===== config.mk =====
export PLATFORM = asap7
export DESIGN_NAME = lpc_cycle_arbiter
export DESIGN_NICKNAME = d
export VERILOG_FILES = /design/src/rtl/lpc_cycle_arbiter.sv
export SDC_FILE = /design/constraint.sdc
export NUM_CORES = 1
export LEC_CHECK = 0
export BUFFER_PORTS_ARGS = -buffer_cell BUFx2_ASAP7_75t_R
export CORE_ASPECT_RATIO = 0.7
export CORE_MARGIN = 3
export CORE_UTILIZATION = 60
export CORNER = BC
export CTS_BUF_LIST = BUFx8_ASAP7_75t_R
export DETAILED_ROUTE_END_ITERATION = 16
export PLACE_DENSITY = 0.94
export SYNTH_ARGS = -nofsm -noshare
export SYNTH_HDL_FRONTEND = slang
export SYNTH_SLANG_ARGS = --single-unit

===== constraint.sdc =====
# times in ps, capacitances in fF
create_clock -name clk_i -period 345 [get_ports clk_i]
set_clock_uncertainty 5 [all_clocks]
set_input_delay 17.25 -clock clk_i [delete_from_list [all_inputs] [get_ports clk_i]]
set_output_delay 17.25 -clock clk_i [all_outputs]
set_load 2 [all_outputs]

===== src/rtl/lpc_cycle_arbiter.sv =====
// Merges LPC-captured cycle records (absolute priority) with local injector records into one FIFO.
// Records appear at the output the cycle after the write; full FIFO drops port-0 records and stalls port-1 grants.
module lpc_cycle_arbiter #(
   parameter int DEPTH = 4,
   parameter int CNT_W = 8
) (
   input  logic                       clk_i,
   input  logic                       rst_i,
   input  logic                       en_i,
   input  logic [31:0]                tdata_i,
   input  logic                       ready_i,
   input  logic                       req1_i,
   input  logic [31:0]                data1_i,
   output logic                       gnt1_o,
   output logic                       m_valid_o,
   output logic [31:0]                m_data_o,
   output logic                       m_src_o,
   input  logic                       m_ready_i,
   output logic [$clog2(DEPTH):0]     level_o,
   output logic [CNT_W-1:0]           drop_cnt_o,
   output logic                       ovf_o,
   input  logic                       clr_i
);

   localparam int AW = $clog2(DEPTH);
   localparam int LW = AW + 1;

   logic          rdy_s1_q, rdy_s1_d;
   logic          rdy_s2_q, rdy_s2_d;
   logic          armed_q, armed_d;
   logic [AW-1:0] wr_ptr_q, wr_ptr_d;
   logic [AW-1:0] rd_ptr_q, rd_ptr_d;
   logic [LW-1:0] level_q, level_d;
   logic [CNT_W-1:0] drop_q, drop_d;
   logic          ovf_q, ovf_d;
   logic [32:0]   mem_q [DEPTH];

   logic          p0_evt, p0_typed, pop, space, push, drop, gnt;
   logic [32:0]   wr_rec;

   always_comb begin
      rdy_s1_d = ready_i;
      rdy_s2_d = rdy_s1_q;
      // A level already high when reset releases must fall before it can count as an edge.
      armed_d  = armed_q | ~ready_i;

      p0_evt   = en_i & rdy_s1_q & ~rdy_s2_q & armed_q;
      p0_typed = p0_evt & (tdata_i[1:0] != 2'b00);
      pop      = m_valid_o & m_ready_i;
      space    = (level_q < LW'(DEPTH)) | pop;
      gnt      = ~rst_i & req1_i & en_i & space & ~p0_evt;
      drop     = p0_typed & ~space;
      push     = (p0_typed & space) | gnt;
      wr_rec   = p0_evt ? {1'b0, tdata_i} : {1'b1, data1_i};

      wr_ptr_d = wr_ptr_q + AW'(push);
      rd_ptr_d = rd_ptr_q + AW'(pop);
      level_d  = level_q + LW'(push) - LW'(pop);

      drop_d = drop_q;
      ovf_d  = ovf_q;
      if (clr_i) begin
         drop_d = '0;
         ovf_d  = 1'b0;
      end else if (drop) begin
         ovf_d = 1'b1;
         if (drop_q != {CNT_W{1'b1}}) drop_d = drop_q + CNT_W'(1);
      end
   end

   always_ff @(posedge clk_i or posedge rst_i) begin
      if (rst_i) begin
         rdy_s1_q <= 1'b0;
         rdy_s2_q <= 1'b0;
         armed_q  <= 1'b0;
         wr_ptr_q <= '0;
         rd_ptr_q <= '0;
         level_q  <= '0;
         drop_q   <= '0;
         ovf_q    <= 1'b0;
      end else begin
         rdy_s1_q <= rdy_s1_d;
         rdy_s2_q <= rdy_s2_d;
         armed_q  <= armed_d;
         wr_ptr_q <= wr_ptr_d;
         rd_ptr_q <= rd_ptr_d;
         level_q  <= level_d;
         drop_q   <= drop_d;
         ovf_q    <= ovf_d;
      end
   end

   always_ff @(posedge clk_i) begin
      if (push) mem_q[wr_ptr_q] <= wr_rec;
   end

   assign gnt1_o     = gnt;
   assign m_valid_o  = (level_q != '0);
   assign m_data_o   = mem_q[rd_ptr_q][31:0];
   assign m_src_o    = mem_q[rd_ptr_q][32];
   assign level_o    = level_q;
   assign drop_cnt_o = drop_q;
   assign ovf_o      = ovf_q;

endmodule


==> results.txt, run 1 <==
The portion of synthesized cell area occupied by the leading cell type is 35.68%. The internal power is 0.002417 W. In this run the power density over the cells is 29730 nW/µm². Dividing the detail-routed wire length by the instance count gives 2.030 µm.

The number of hold violations in the final report came out at 0. The critical path endpoint category is an output pin. The final hold slack came out at 2.640 ps.

The die footprint came out at 379.3 µm². Sequential cells burn 39.8% of the power. The first-pass iteration count of the detailed router is 4.

The critical-path cell with the highest stage delay is DFFASRHQNx1. Of the available clock period, the critical path in the final layout requires 82.36%. VDD sags by at most 10440 µV.

The number of maximum-capacitance violations is 0. The total congestion overflow after global routing is 0. The clock edge transition at the registers on the reported setup and hold paths is 13 ps.

Of the total power, combinational logic draws 46.7%. The final setup violation count is 0. The total wire length after detailed routing is 2219 µm.

The count of buffer and inverter cells on the critical path came out at 2. The area of the placeable core came out at 172.6 µm². The layout cell share with drive strength beyond 1 came out at 41.07%. In the final design database the tool counted 1073 nets. The portion of total power attributed to the clock network is 13.5%. The buffer type at the clock tree root is BUFx8. The tightest min-delay check is of the input pin to register type.

Grouping stages by cell kind, the critical path spends the most delay in flip-flops. The clock latency of the later-clocked register in the worst-skew pair is 49 ps. For this block, the initial DRC count from the detailed router was 166. The number of ports placed on the die boundary is 118. The endpoint identified for the worst register-to-register timing path is mem_q[2][22]$_DFFE_PP_. The mapped cell area came out at 107.9 µm².

The via count of the first global-routing pass came out at 6989. The clock net in this run drives a total of 151 sinks. The number of buffers added on ports came out at 117. For this design, the CTS-stage hold fixing added 32 buffers. The arrival time of data at the critical path endpoint is 262 ps. The path with the worst hold slack has its endpoint at mem_q[2][17]$_DFFE_PP_.

The number of max-slew violations in the final report came out at 0. In this run the register-to-register setup slack is 97 ps. The repair_antennas step left the layout with diodes totalling 0. Along the worst hold path, the cell count comes to 3. After detailed routing, the number of vias per cell comes to 6.930. Setup repair after global routing left no endpoint under its margin. The relative area change from synthesis to final layout is 13.59%. The die is 22.03 µm wide. The run finished with clean final reports. The number of distinct library cells after synthesis is 32. The post-cts repair resize count is 0.

Traced cell by cell, the critical path runs through BUFx6f, NAND2x1, OA211x2, AO21x1, BUFx2. The maximum number of pins on one net before global-route repair is 68. Based on the critical path, the design can be clocked at up to 3519 MHz. In this run the static leakage power is 72.80 nW.

The number of filler instances in the final layout is 846. The worst path required time is 323 ps. The largest driver fanout on the critical path is 44. Post-CTS timing repair inserted 0 buffers for setup. The startpoint identified for the worst hold timing path is data1_i[17]. Of all cell types, the one taking the most synthesized area is DFFHQNx1. The cell count after synthesis came out at 853. The clock tree from TritonCTS is built. The number of cells on the worst reg-to-reg path came out at 6. The final weighted congestion of routability-driven global placement came out at 0.5116. The worst stage delay on the critical path came out at 82 ps. The sequential-to-total area share from yosys stat came out at 42.35%.

The number of storage elements in the synthesis netlist came out at 151. The count of vias placed by the detailed router is 7575. The number of rows created at floorplan came out at 40.

The average instance in the mapped netlist occupies 0.1265 µm². The total number of yosys warnings came out at 1. STA classifies the critical path startpoint as a register.

Sorting the synthesized cells by area gives the leading types as DFFHQNx1, NAND2x1, OA21x2. In this run the critical register-to-register path is launched from rdy_s2_q$_DFF_PP0_. The critical path is of the register to output pin type. Global routing consumed, over all layers together, 6.989% of the routing resources. The HPWL after detailed placement came out at 1548 µm. The H-tree depth reported by CTS came out at 4. For the pin with the worst max-slew slack, the measured transition is 166.4 ps.

The buffer levels on the longest clock path is 2. The time the final worst path needs with I/O delays and setup came out at 284.1 ps. The residual DRC count came out at 0. In this run the tightest slew margin relative to its limit is 48.01%. The first-pass GRT wire length came out at 3466 µm. The switching share of total power is 33.66%.

The initial core utilization is 62.50%. For this design the total switching power over the nets is 0.001227 W. The vertical extent of the die came out at 17.22 µm. Once detail routing completed, the nets flagged for antenna violations numbered 0. Summed over all failing endpoints, the final setup total negative slack is 0 ps.

The total clock buffers created by CTS came out at 17.
## synthesized netlist by cell type
library cell	count
NAND2x1	170
DFFHQNx1	132
OA21x2	132
AO21x1	102
INVx1	87
NOR2x1	38
OA211x2	36
AND2x2	35
BUFx2	32
DFFASRHQNx1	19
BUFx3	17
OR3x1	8
XNOR2x2	6
AND3x1	4
AO21x2	4
AOI21x1	4
BUFx6f	4
AND4x1	3
BUFx12f	3
OR2x2	3
OR4x1	2
OR5x1	2
AND2x4	1
AND5x1	1
AO211x2	1
FAx1	1
MAJx2	1
NAND3x1	1
NOR2x2	1
OAI21x1	1
TIEHIx1	1
XOR2x2	1
## worst register-to-register path, stage by stage (launching register included)
cell	delay [ps]
DFFASRHQNx1	50
INVx1	12
OR5x1	41
AO21x2	45
BUFx6f	46
NAND2x1	22
OA21x2	17
## per-stage QoR
stage	cell area (µm²)	setup WS, ps	util (%)	instances	total power, W
finish	122.6	60.86	71.00	1093	0.003644
global route	122.6	57.45	71.00	1093	0.003776
CTS	122.3	68.91	70.83	1089	0.003659
detailed placement	116.0	102.6	67.19	1026	0.003171
global placement	116.0	105.5	67.19	1026	0.003147
floorplan	108.7	132.4	-	871	0.002874
## kinds of logic after synthesis
family | count (synthesis) | synth area share [%]
compound gates | 280 | 25.78
simple gates | 269 | 22.14
flops | 151 | 42.35
buf+inv | 143 | 8.338
xor+xnor | 7 | 1.041
fa+ha+maj | 2 | 0.3108
other cells | 1 | 0.04054
## layout make-up
cell class | count | area, µm² | share of cell area [%]
clock buffer | 18 | 3.149 | 2.570
clock inverter | 13 | 0.8019 | 0.6543
inverter | 87 | 3.805 | 3.105
multi-input combinational | 558 | 53.16 | 43.37
sequential | 151 | 45.69 | 37.28
tap | 80 | 2.333 | 1.903
tie | 19 | 0.8311 | 0.6781
timing repair buffer | 167 | 12.79 | 10.43
## routing by layer
layer	vias up	wire [µm]	global-route usage [%]
M3	426	989	12.74
M2	4010	812	14.86
M5	2	100	2.455
M6	0	0	0
M4	87	316	4.331
M7	-	0	0
M1	3050	-	-
## power by group through the flow
stage / registers (W) / logic, W / clock network, W
6_report: 0.00145 / 0.00170 / 0.000492
4_1_cts: 0.00145 / 0.00172 / 0.000491
3_5_place_dp: 0.00147 / 0.00170 / 0
5_1_grt: 0.00147 / 0.00179 / 0.000512
3_3_place_gp: 0.00147 / 0.00168 / 0
2_1_floorplan: 0.00144 / 0.00143 / 0
## worst max path at each step
stage,start,to,cells after the start
floorplan,armed_q$_DFF_PP0_,level_o[2]$_DFF_PP0_,7
global placement,rdy_s2_q$_DFF_PP0_,mem_q[3][6]$_DFFE_PP_,5
detailed placement,rdy_s2_q$_DFF_PP0_,mem_q[3][6]$_DFFE_PP_,5
CTS,rd_ptr_q[1]$_DFF_PP0_,m_data_o[14],4
global route,rd_ptr_q[1]$_DFF_PP0_,m_data_o[6],4
finish,rd_ptr_q[0]$_DFF_PP0_,m_data_o[8],5
## flip-flops by register name, summed over array words and instances, names as in the netlist
register / cells
armed_q: 1
rdy_s2_q: 1
drop_cnt_o: 8
wr_ptr_q: 2
ovf_o: 1
rdy_s1_q: 1
mem_q: 132
rd_ptr_q: 2
level_o: 3
## placed cells by master (no fill, tap or decap)
master and count:
AOI21x1 4, BUFx3 7, OA21x2 132, OA211x2 36, AO21x2 4, DFFASRHQNx1 19
BUFx6f 7, BUFx8 18, AND5x1 1, DFFHQNx1 132, INVx2 5, INVx4 1
NAND3x1 1, NOR2x1 38, AND3x1 4, AO21x1 102, AO211x2 1, XOR2x2 1
BUFx2 153, OR5x1 2, MAJx2 1, OAI21x1 1, NOR2x2 1, TIEHIx1 19
OR2x2 3, AND2x2 35, INVx3 4, NAND2x1 170, OR4x1 2, XNOR2x2 6
OR3x1 8, AND4x1 3, AND2x4 1, FAx1 1, INVx1 90
Note: power is estimated with default switching activity, not from simulation.
==> inputs of run 2 (changes only) <==
- ABC_AREA: unset -> 1
- CORE_UTILIZATION: 60 -> 54
- PLACE_DENSITY: 0.94 -> 0.9
- clock period: 345 -> 260 ps (I/O delays scaled with it)
==> run 2 against run 1 <==
The run now ends with setup timing unresolved. Clock-buffer cell count unchanged. Sequential power up 30%. First-iteration DRC count up 2.4%. Synthesized cell count up 3.4%. Area after synthesis up 5.4%. Register-to-register slack worse by 79 ps.
==> results.txt, run 2 <==
The antenna violation net count after detailed routing came out at 0. The cell sitting at the root of the clock tree is a BUFx8. The first global-routing pass estimated 4374 µm of wire. The routed design could run at a clock period as short as 267.0 ps. The largest driver fanout on the critical path is 68. The total number of yosys warnings came out at 1.

The clock latency of the later-clocked register in the worst-skew pair came out at 48 ps. The part of the cycle the worst path needs came out at 102.7%. The portion of synthesized cell area occupied by the leading cell type is 33.84%. The count of antenna diodes in the layout came out at 0. The run finished, with violations left. The H-tree depth reported by CTS is 4. The worst setup path is captured at an output pin. For this block, the via count after detailed routing is 8963. The number of storage elements in the synthesis netlist came out at 151. The width of the die came out at 23.35 µm. The non-filler instance count after layout is 1204.

In this run the cell area of the synthesized design comes to 113.8 µm². The path class of the tightest hold or removal check is input pin to register. The total wire length after detailed routing came out at 2851 µm.

The total clock buffers created by CTS came out at 17. The mean routed wirelength per cell is 2.368 µm. Summed over all instances, the cell type with the most area after synthesis is DFFHQNx1. The fraction of registers with async set or reset after synthesis came out at 12.58%. Setup repair after global routing left no endpoint under its margin. By area, the combinational part of the netlist is dominated by compound AO/OA/AOI/OAI gates. The critical path in this run is classified as register to output pin. The number of buffers added on ports is 117. Data on the critical path arrives at its endpoint at 249 ps. The dominant register cell in the synthesized netlist is DFFHQNx1. TritonCTS built the clock tree. The number of rows created at floorplan came out at 44. The post-synthesis share of cell area spent on full adders, half adders and majority gates is 0.2948%. The leakage component of the power is 68.83 nW. The vertical extent of the die came out at 18.14 µm. STA classifies the critical path startpoint as a register. The number of max-slew violations in the final report is 0. After global routing the overflow that remains totals 0. The die covers 423.6 µm². The transition at the pin with the smallest max-transition slack is 151.9 ps. The number of ports placed on the die boundary came out at 118. The xor/xnor share of the synthesized area came out at 1.128%. Counting tap cells, the placed design contains a total of 1066 instances. The overall power of the completed layout is 0.005195 W.

The final weighted congestion of routability-driven global placement came out at 0.5392. The final setup slack of the worst path came out at -7.006 ps. The DRC violation total after the first TritonRoute iteration is 170. The highest attainable clock frequency came out at 3745 MHz. The global-route usage over all layers came out at 8.099%. Synthesis produced a netlist whose cell count is 882. The final reports fail on setup timing. The minimum setup slack after placement came out at 28.97 ps. The average size of a mapped cell is 0.1290 µm².

The post-CTS setup buffer count came out at 0. The region available for standard cell placement spans 205.3 µm². The number of hold violations in the final report is 0. The multi-input gate area in the final layout is 58.01 µm². The number of clock sinks is 151.

The maximum number of pins on one net before global-route repair is 69. More flip-flops sit in one register than any other, and that register is mem_q. The layout cell share with drive strength beyond 1 came out at 27.78%.

The peak supply drop is 10290 µV. The via count of the first global-routing pass is 8410. The library cells used most frequently in the layout, excluding fill and tap cells, are AO21x1, BUFx2, AOI21x1. The worst path required time came out at 242 ps. Setup violations remaining at the end of the flow were counted as 10. By area the synthesized netlist is led by DFFHQNx1, AO21x1, AOI21x1.

The number of filler instances in the final layout is 991. Synthesis instantiated 26 different standard cells from the library. Ranked by instance count, the synthesized netlist is headed by AO21x1, AOI21x1, DFFHQNx1. The final layout net count is 1176. Counting along the longest clock path gives a buffer depth of 2. The relative slew slack is 52.54%.

The total area of sequential cells came out at 45.69 µm². The HPWL after detailed placement is 1947 µm. In the routed design, unresolved DRC markers number 0.

The relative area change from synthesis to final layout came out at 18.87%. Using the TritonRoute via totals, the vias-per-cell ratio works out to 7.444. The share of synthesized cell area in and, or, nand and nor gates came out at 6.780%.

For this configuration, the core starts out at a cell density of 55.41%. The complex-gate fraction of the synthesized area is 42.80%. The flip-flop count of the largest register after layout is 132. The first-pass iteration count of the detailed router came out at 4.

Among all cell types in the netlist, the one instantiated most often is AO21x1. The number of maximum-capacitance violations came out at 0. The cell area power density is 38420 nW/µm². After clock tree synthesis, the clock-pin slew on the worst setup and hold paths is 13 ps. The sequential-to-total area share from yosys stat came out at 40.17%.

The library cell used most frequently in the layout, excluding fill and tap cells, is AO21x1.
==> run 2: repair_timing <==
item / CTS / global route
resized for setup: 0 / 2
endpoints found under the setup margin: 0 / 16
hold buffers: 107 / 0
endpoints found under the hold margin: 155 / 0
==> run 2: layer usage <==
layer / GRT usage [%] / up-vias / routed length (µm)
M3: 15.05 / 656 / 1291
M5: 1.918 / 0 / 84
M4: 4.963 / 70 / 510
M1: - / 3402 / -
M7: 0 / - / 0
M6: 0 / 0 / 0
M2: 17.61 / 4835 / 964
==> run 2: logic make-up after synthesis <==
family / after synthesis
AO/OA/AOI/OAI: 475
XOR/XNOR: 8
adder cells (fa/ha/maj): 2
buffers and inverters: 165
flip-flops: 151
other: 1
AND/OR/NAND/NOR: 80
==> run 2: worst paths after layout <==
path,cells after the start,start,slack [ps],to
max,5,rd_ptr_q[0]$_DFF_PP0_,-7,m_data_o[11]
max in group asynchronous,5,rst_i,227,rdy_s1_q$_DFF_PP0_
min reg2reg,1,rdy_s1_q$_DFF_PP0_,32,rdy_s2_q$_DFF_PP0_
max reg2reg,9,armed_q$_DFF_PP0_,18,mem_q[2][21]$_DFFE_PP_
min,5,data1_i[11],2,mem_q[2][11]$_DFFE_PP_
min in group asynchronous,5,rst_i,7,drop_cnt_o[1]$_DFFE_PP0P_
==> run 2: stage by stage <==
stage          instance area, µm²  setup TNS (ps)  util (%)  hold slack, ps
5_1_grt                     135.2               0     65.87          0.1833
3_5_place_dp                123.4               0     60.12           10.34
6_report                    135.2          -45.05     65.87           1.863
2_1_floorplan               114.5               0         -          -1.972
3_3_place_gp                123.4               0     60.12           10.60
4_1_cts                     135.2               0     65.85          0.1403
==> run 2: report_power, final <==
group	internal (W)	switching, W	total [W]
sequential	0.00164	0.000245	0.00188
clock	0.000330	0.000330	0.000660
combinational	0.00117	0.00148	0.00265
==> run 2: worst max-delay path, stage by stage (launching register included) <==
cell and delay [ps]:
DFFASRHQNx1 47, BUFx4f 39, AO21x1 32, AO21x1 18
NAND2x1 10, BUFx2 16
==> run 2: final cells by class <==
type                            count  share of cell area [%]
Clock buffer                       18                   2.329
Clock inverter                     13                  0.6038
Inverter                           91                   2.976
Multi-Input combinational cell    565                   42.90
Sequential cell                   151                   33.79
Tap cell                           88                   1.898
Tie cell                           19                  0.6146
Timing Repair Buffer              259                   14.88
==> inputs of run 3 (changes only) <==
- CORE_UTILIZATION: 54 -> 60
- PLACE_DENSITY: 0.9 -> 0.94
- REMOVE_ABC_BUFFERS: unset -> 1
- SLEW_MARGIN: unset -> 20
- clock period: 260 -> 340 ps (I/O delays scaled with it)
==> run 3 against run 2 <==
The run now ends clean. Utilization grew 6.6 points. Design area shrank 2.6%. First-iteration DRC count grew 69%. Hold slack lost 0.28 ps. Power shrank 24%.
==> results.txt, run 3 (synthesized netlist as in run 2, its figures left out) <==
The worst stage delay on the critical path came out at 47 ps. The cell area after placement is 121.5 µm². The post-CTS setup buffer count is 0. The number of ports placed on the die boundary is 118. The clock latency of the later-clocked register in the worst-skew pair came out at 48 ps. The final setup slack of the worst path came out at 36.65 ps. The area of the placeable core is 181.7 µm². The floorplan has 41 rows.

The peak supply drop came out at 15650 µV. The internal reg-to-reg setup slack is 65 ps. The part of the cycle the worst path needs is 89.22%. Counting flops per register, the top entry is mem_q.

The top cell types in the final layout, fill and taps aside, are AO21x1, BUFx2, AOI21x1. The M3 wire length came out at 1215 µm. The die footprint is 393.4 µm². Detailed placement ended at an HPWL of 1770 µm. The cell area power density came out at 29930 nW/µm². Dividing the detail-routed wire length by the instance count gives 2.294 µm. The cell that appears most often on the critical path is AO21x1. The kind of cell with the highest combined delay along the critical path is compound AO/OA/AOI/OAI gates.

The largest driver fanout on the critical path is 66. The first-pass GRT wire length is 4109 µm. The routed layout has 8756 vias. The number of clock sinks came out at 151. The flip-flop count of the largest register after layout is 132. In this run the number of H-tree levels came out at 4. The time the final worst path needs with I/O delays and setup came out at 303.3 ps. The total wire length after detailed routing came out at 2659 µm. The arrival time of data at the critical path endpoint is 281 ps.

The worst path required time came out at 318 ps. The worst setup path is of the register to output pin kind. The vias per cell came out at 7.555.

The worst setup path is captured at an output pin. The count of buffer and inverter cells on the critical path is 2. The number of buffers added on ports is 117. The relative area change from synthesis to final layout came out at 15.77%. The vertical extent of the die came out at 17.52 µm.

The leakage component of the power came out at 65.94 nW. The layout cell share with drive strength beyond 1 came out at 25.26%. The critical path goes through INVx2, AO21x1, AO21x1, NAND2x1, BUFx2.

The maximum number of pins on one net before global-route repair is 69. The length of routed M4 wiring is 446 µm. The global-route usage over all layers came out at 8.045%. On the critical path, the stage with the largest delay is an instance of DFFASRHQNx1.

The first-pass iteration count of the detailed router came out at 4. From left edge to right edge, the die measures 22.46 µm. The clock edge transition at the registers on the reported setup and hold paths came out at 13 ps. Setup repair after global routing left no endpoint under its margin. The via count of the first global-routing pass came to 7891. TritonCTS built the clock tree.

The library cell used most frequently in the layout, excluding fill and tap cells, is AO21x1. Setup violations remaining at the end of the flow were counted as 0. The detailed-routing wirelength on M2 came out at 896 µm.

The total clock buffers created by CTS is 17. The design area is 131.7 µm². The DRC violation total after the first TritonRoute iteration came out at 287.

The number of max-slew violations in the final report came out at 0. The tree is rooted in a BUFx8. The transition at the pin with the smallest max-transition slack came out at 240.0 ps. The initial core utilization is 62.60%. The final weighted congestion of routability-driven global placement came out at 0.5539.

The relative slew slack is 25.01%. The final layout contains 1136 nets. The setup TNS after final layout came out at 0 ps. Global routing finished with a remaining overflow of 0. The antenna violation net count after detailed routing came out at 0. The minimum setup slack after placement is 68.93 ps.

The number of maximum-capacitance violations came out at 0. The highest attainable clock frequency came out at 3297 MHz. After detailed routing, the number of remaining DRC violations is 0. STA classifies the critical path startpoint as a register. The count of antenna diodes in the layout came out at 0. The clock passes through at most 2 buffers. The tightest min-delay check is of the input pin to register type. The flow ran to the end, and the final reports show no timing, DRC or antenna violations. The number of hold violations in the final report came to 0.
==> run 3: worst min-delay path, delay by kind of cell <==
kind | cells | cell delay [ps]
buffers and inverters | 2 | 18
AO/OA/AOI/OAI | 2 | 31
==> run 3: path summary, 6_finish.rpt <==
kind,from,end,cells after the start
max in group asynchronous,rst_i,drop_cnt_o[0]$_DFFE_PP0P_,5
worst max register to register,armed_q$_DFF_PP0_,mem_q[1][5]$_DFFE_PP_,8
worst min register to register,rdy_s1_q$_DFF_PP0_,rdy_s2_q$_DFF_PP0_,1
min in group asynchronous,rst_i,drop_cnt_o[6]$_DFFE_PP0P_,5
worst min-delay path,tdata_i[1],mem_q[3][1]$_DFFE_PP_,4
worst max-delay path,rd_ptr_q[0]$_DFF_PP0_,m_data_o[31],5
==> run 3: area by class of cell <==
cell class / instances / area [µm²]
clock buffers: 20 / 3.499
tie cells: 19 / 0.8311
flip-flops and latches: 151 / 45.69
repair buffers: 219 / 16.49
multi-input cells: 565 / 58.01
inverters: 91 / 4.024
fillers: 815 / 50.04
well taps: 82 / 2.391
clock inverters: 12 / 0.7436
==> run 3: routing by layer <==
| layer | global-route usage, % | part of all wire (%) | up-vias |
|---|---|---|---|
| M3 | 15.19 | 46 | 709 |
| M1 | - | - | 3323 |
| M7 | 0 | 0.075 | - |
| M2 | 18.21 | 34 | 4632 |
| M5 | 2.047 | 3.7 | 2 |
| M6 | 0 | 0 | 2 |
| M4 | 3.798 | 17 | 88 |
==> run 3: timing repair <==
item / CTS / global route
hold buffers: 82 / 0
gates resized for setup: 0 / 0
hold endpoints to repair: 153 / 0
==> run 3: stage by stage <==
step                      hold slack, ps  total power (W)  util (%)  std cells
after detailed placement           14.67         0.003413     66.84       1045
final                              1.585         0.003941     72.46       1159
after global placement             14.85         0.003379     66.84       1045
after CTS                         0.7523         0.003947     72.46       1159
after floorplan                    2.028         0.003016         -        826
after global routing               1.521         0.004081     72.46       1159
==> run 3: power breakdown <==
group | total [W] | leakage (nW) | internal, W | switching (W)
clock | 0.000525 | 3.48 | 0.000277 | 0.000248
combinational | 0.00198 | 40.6 | 0.000865 | 0.00111
sequential | 0.00144 | 21.9 | 0.00125 | 0.000184
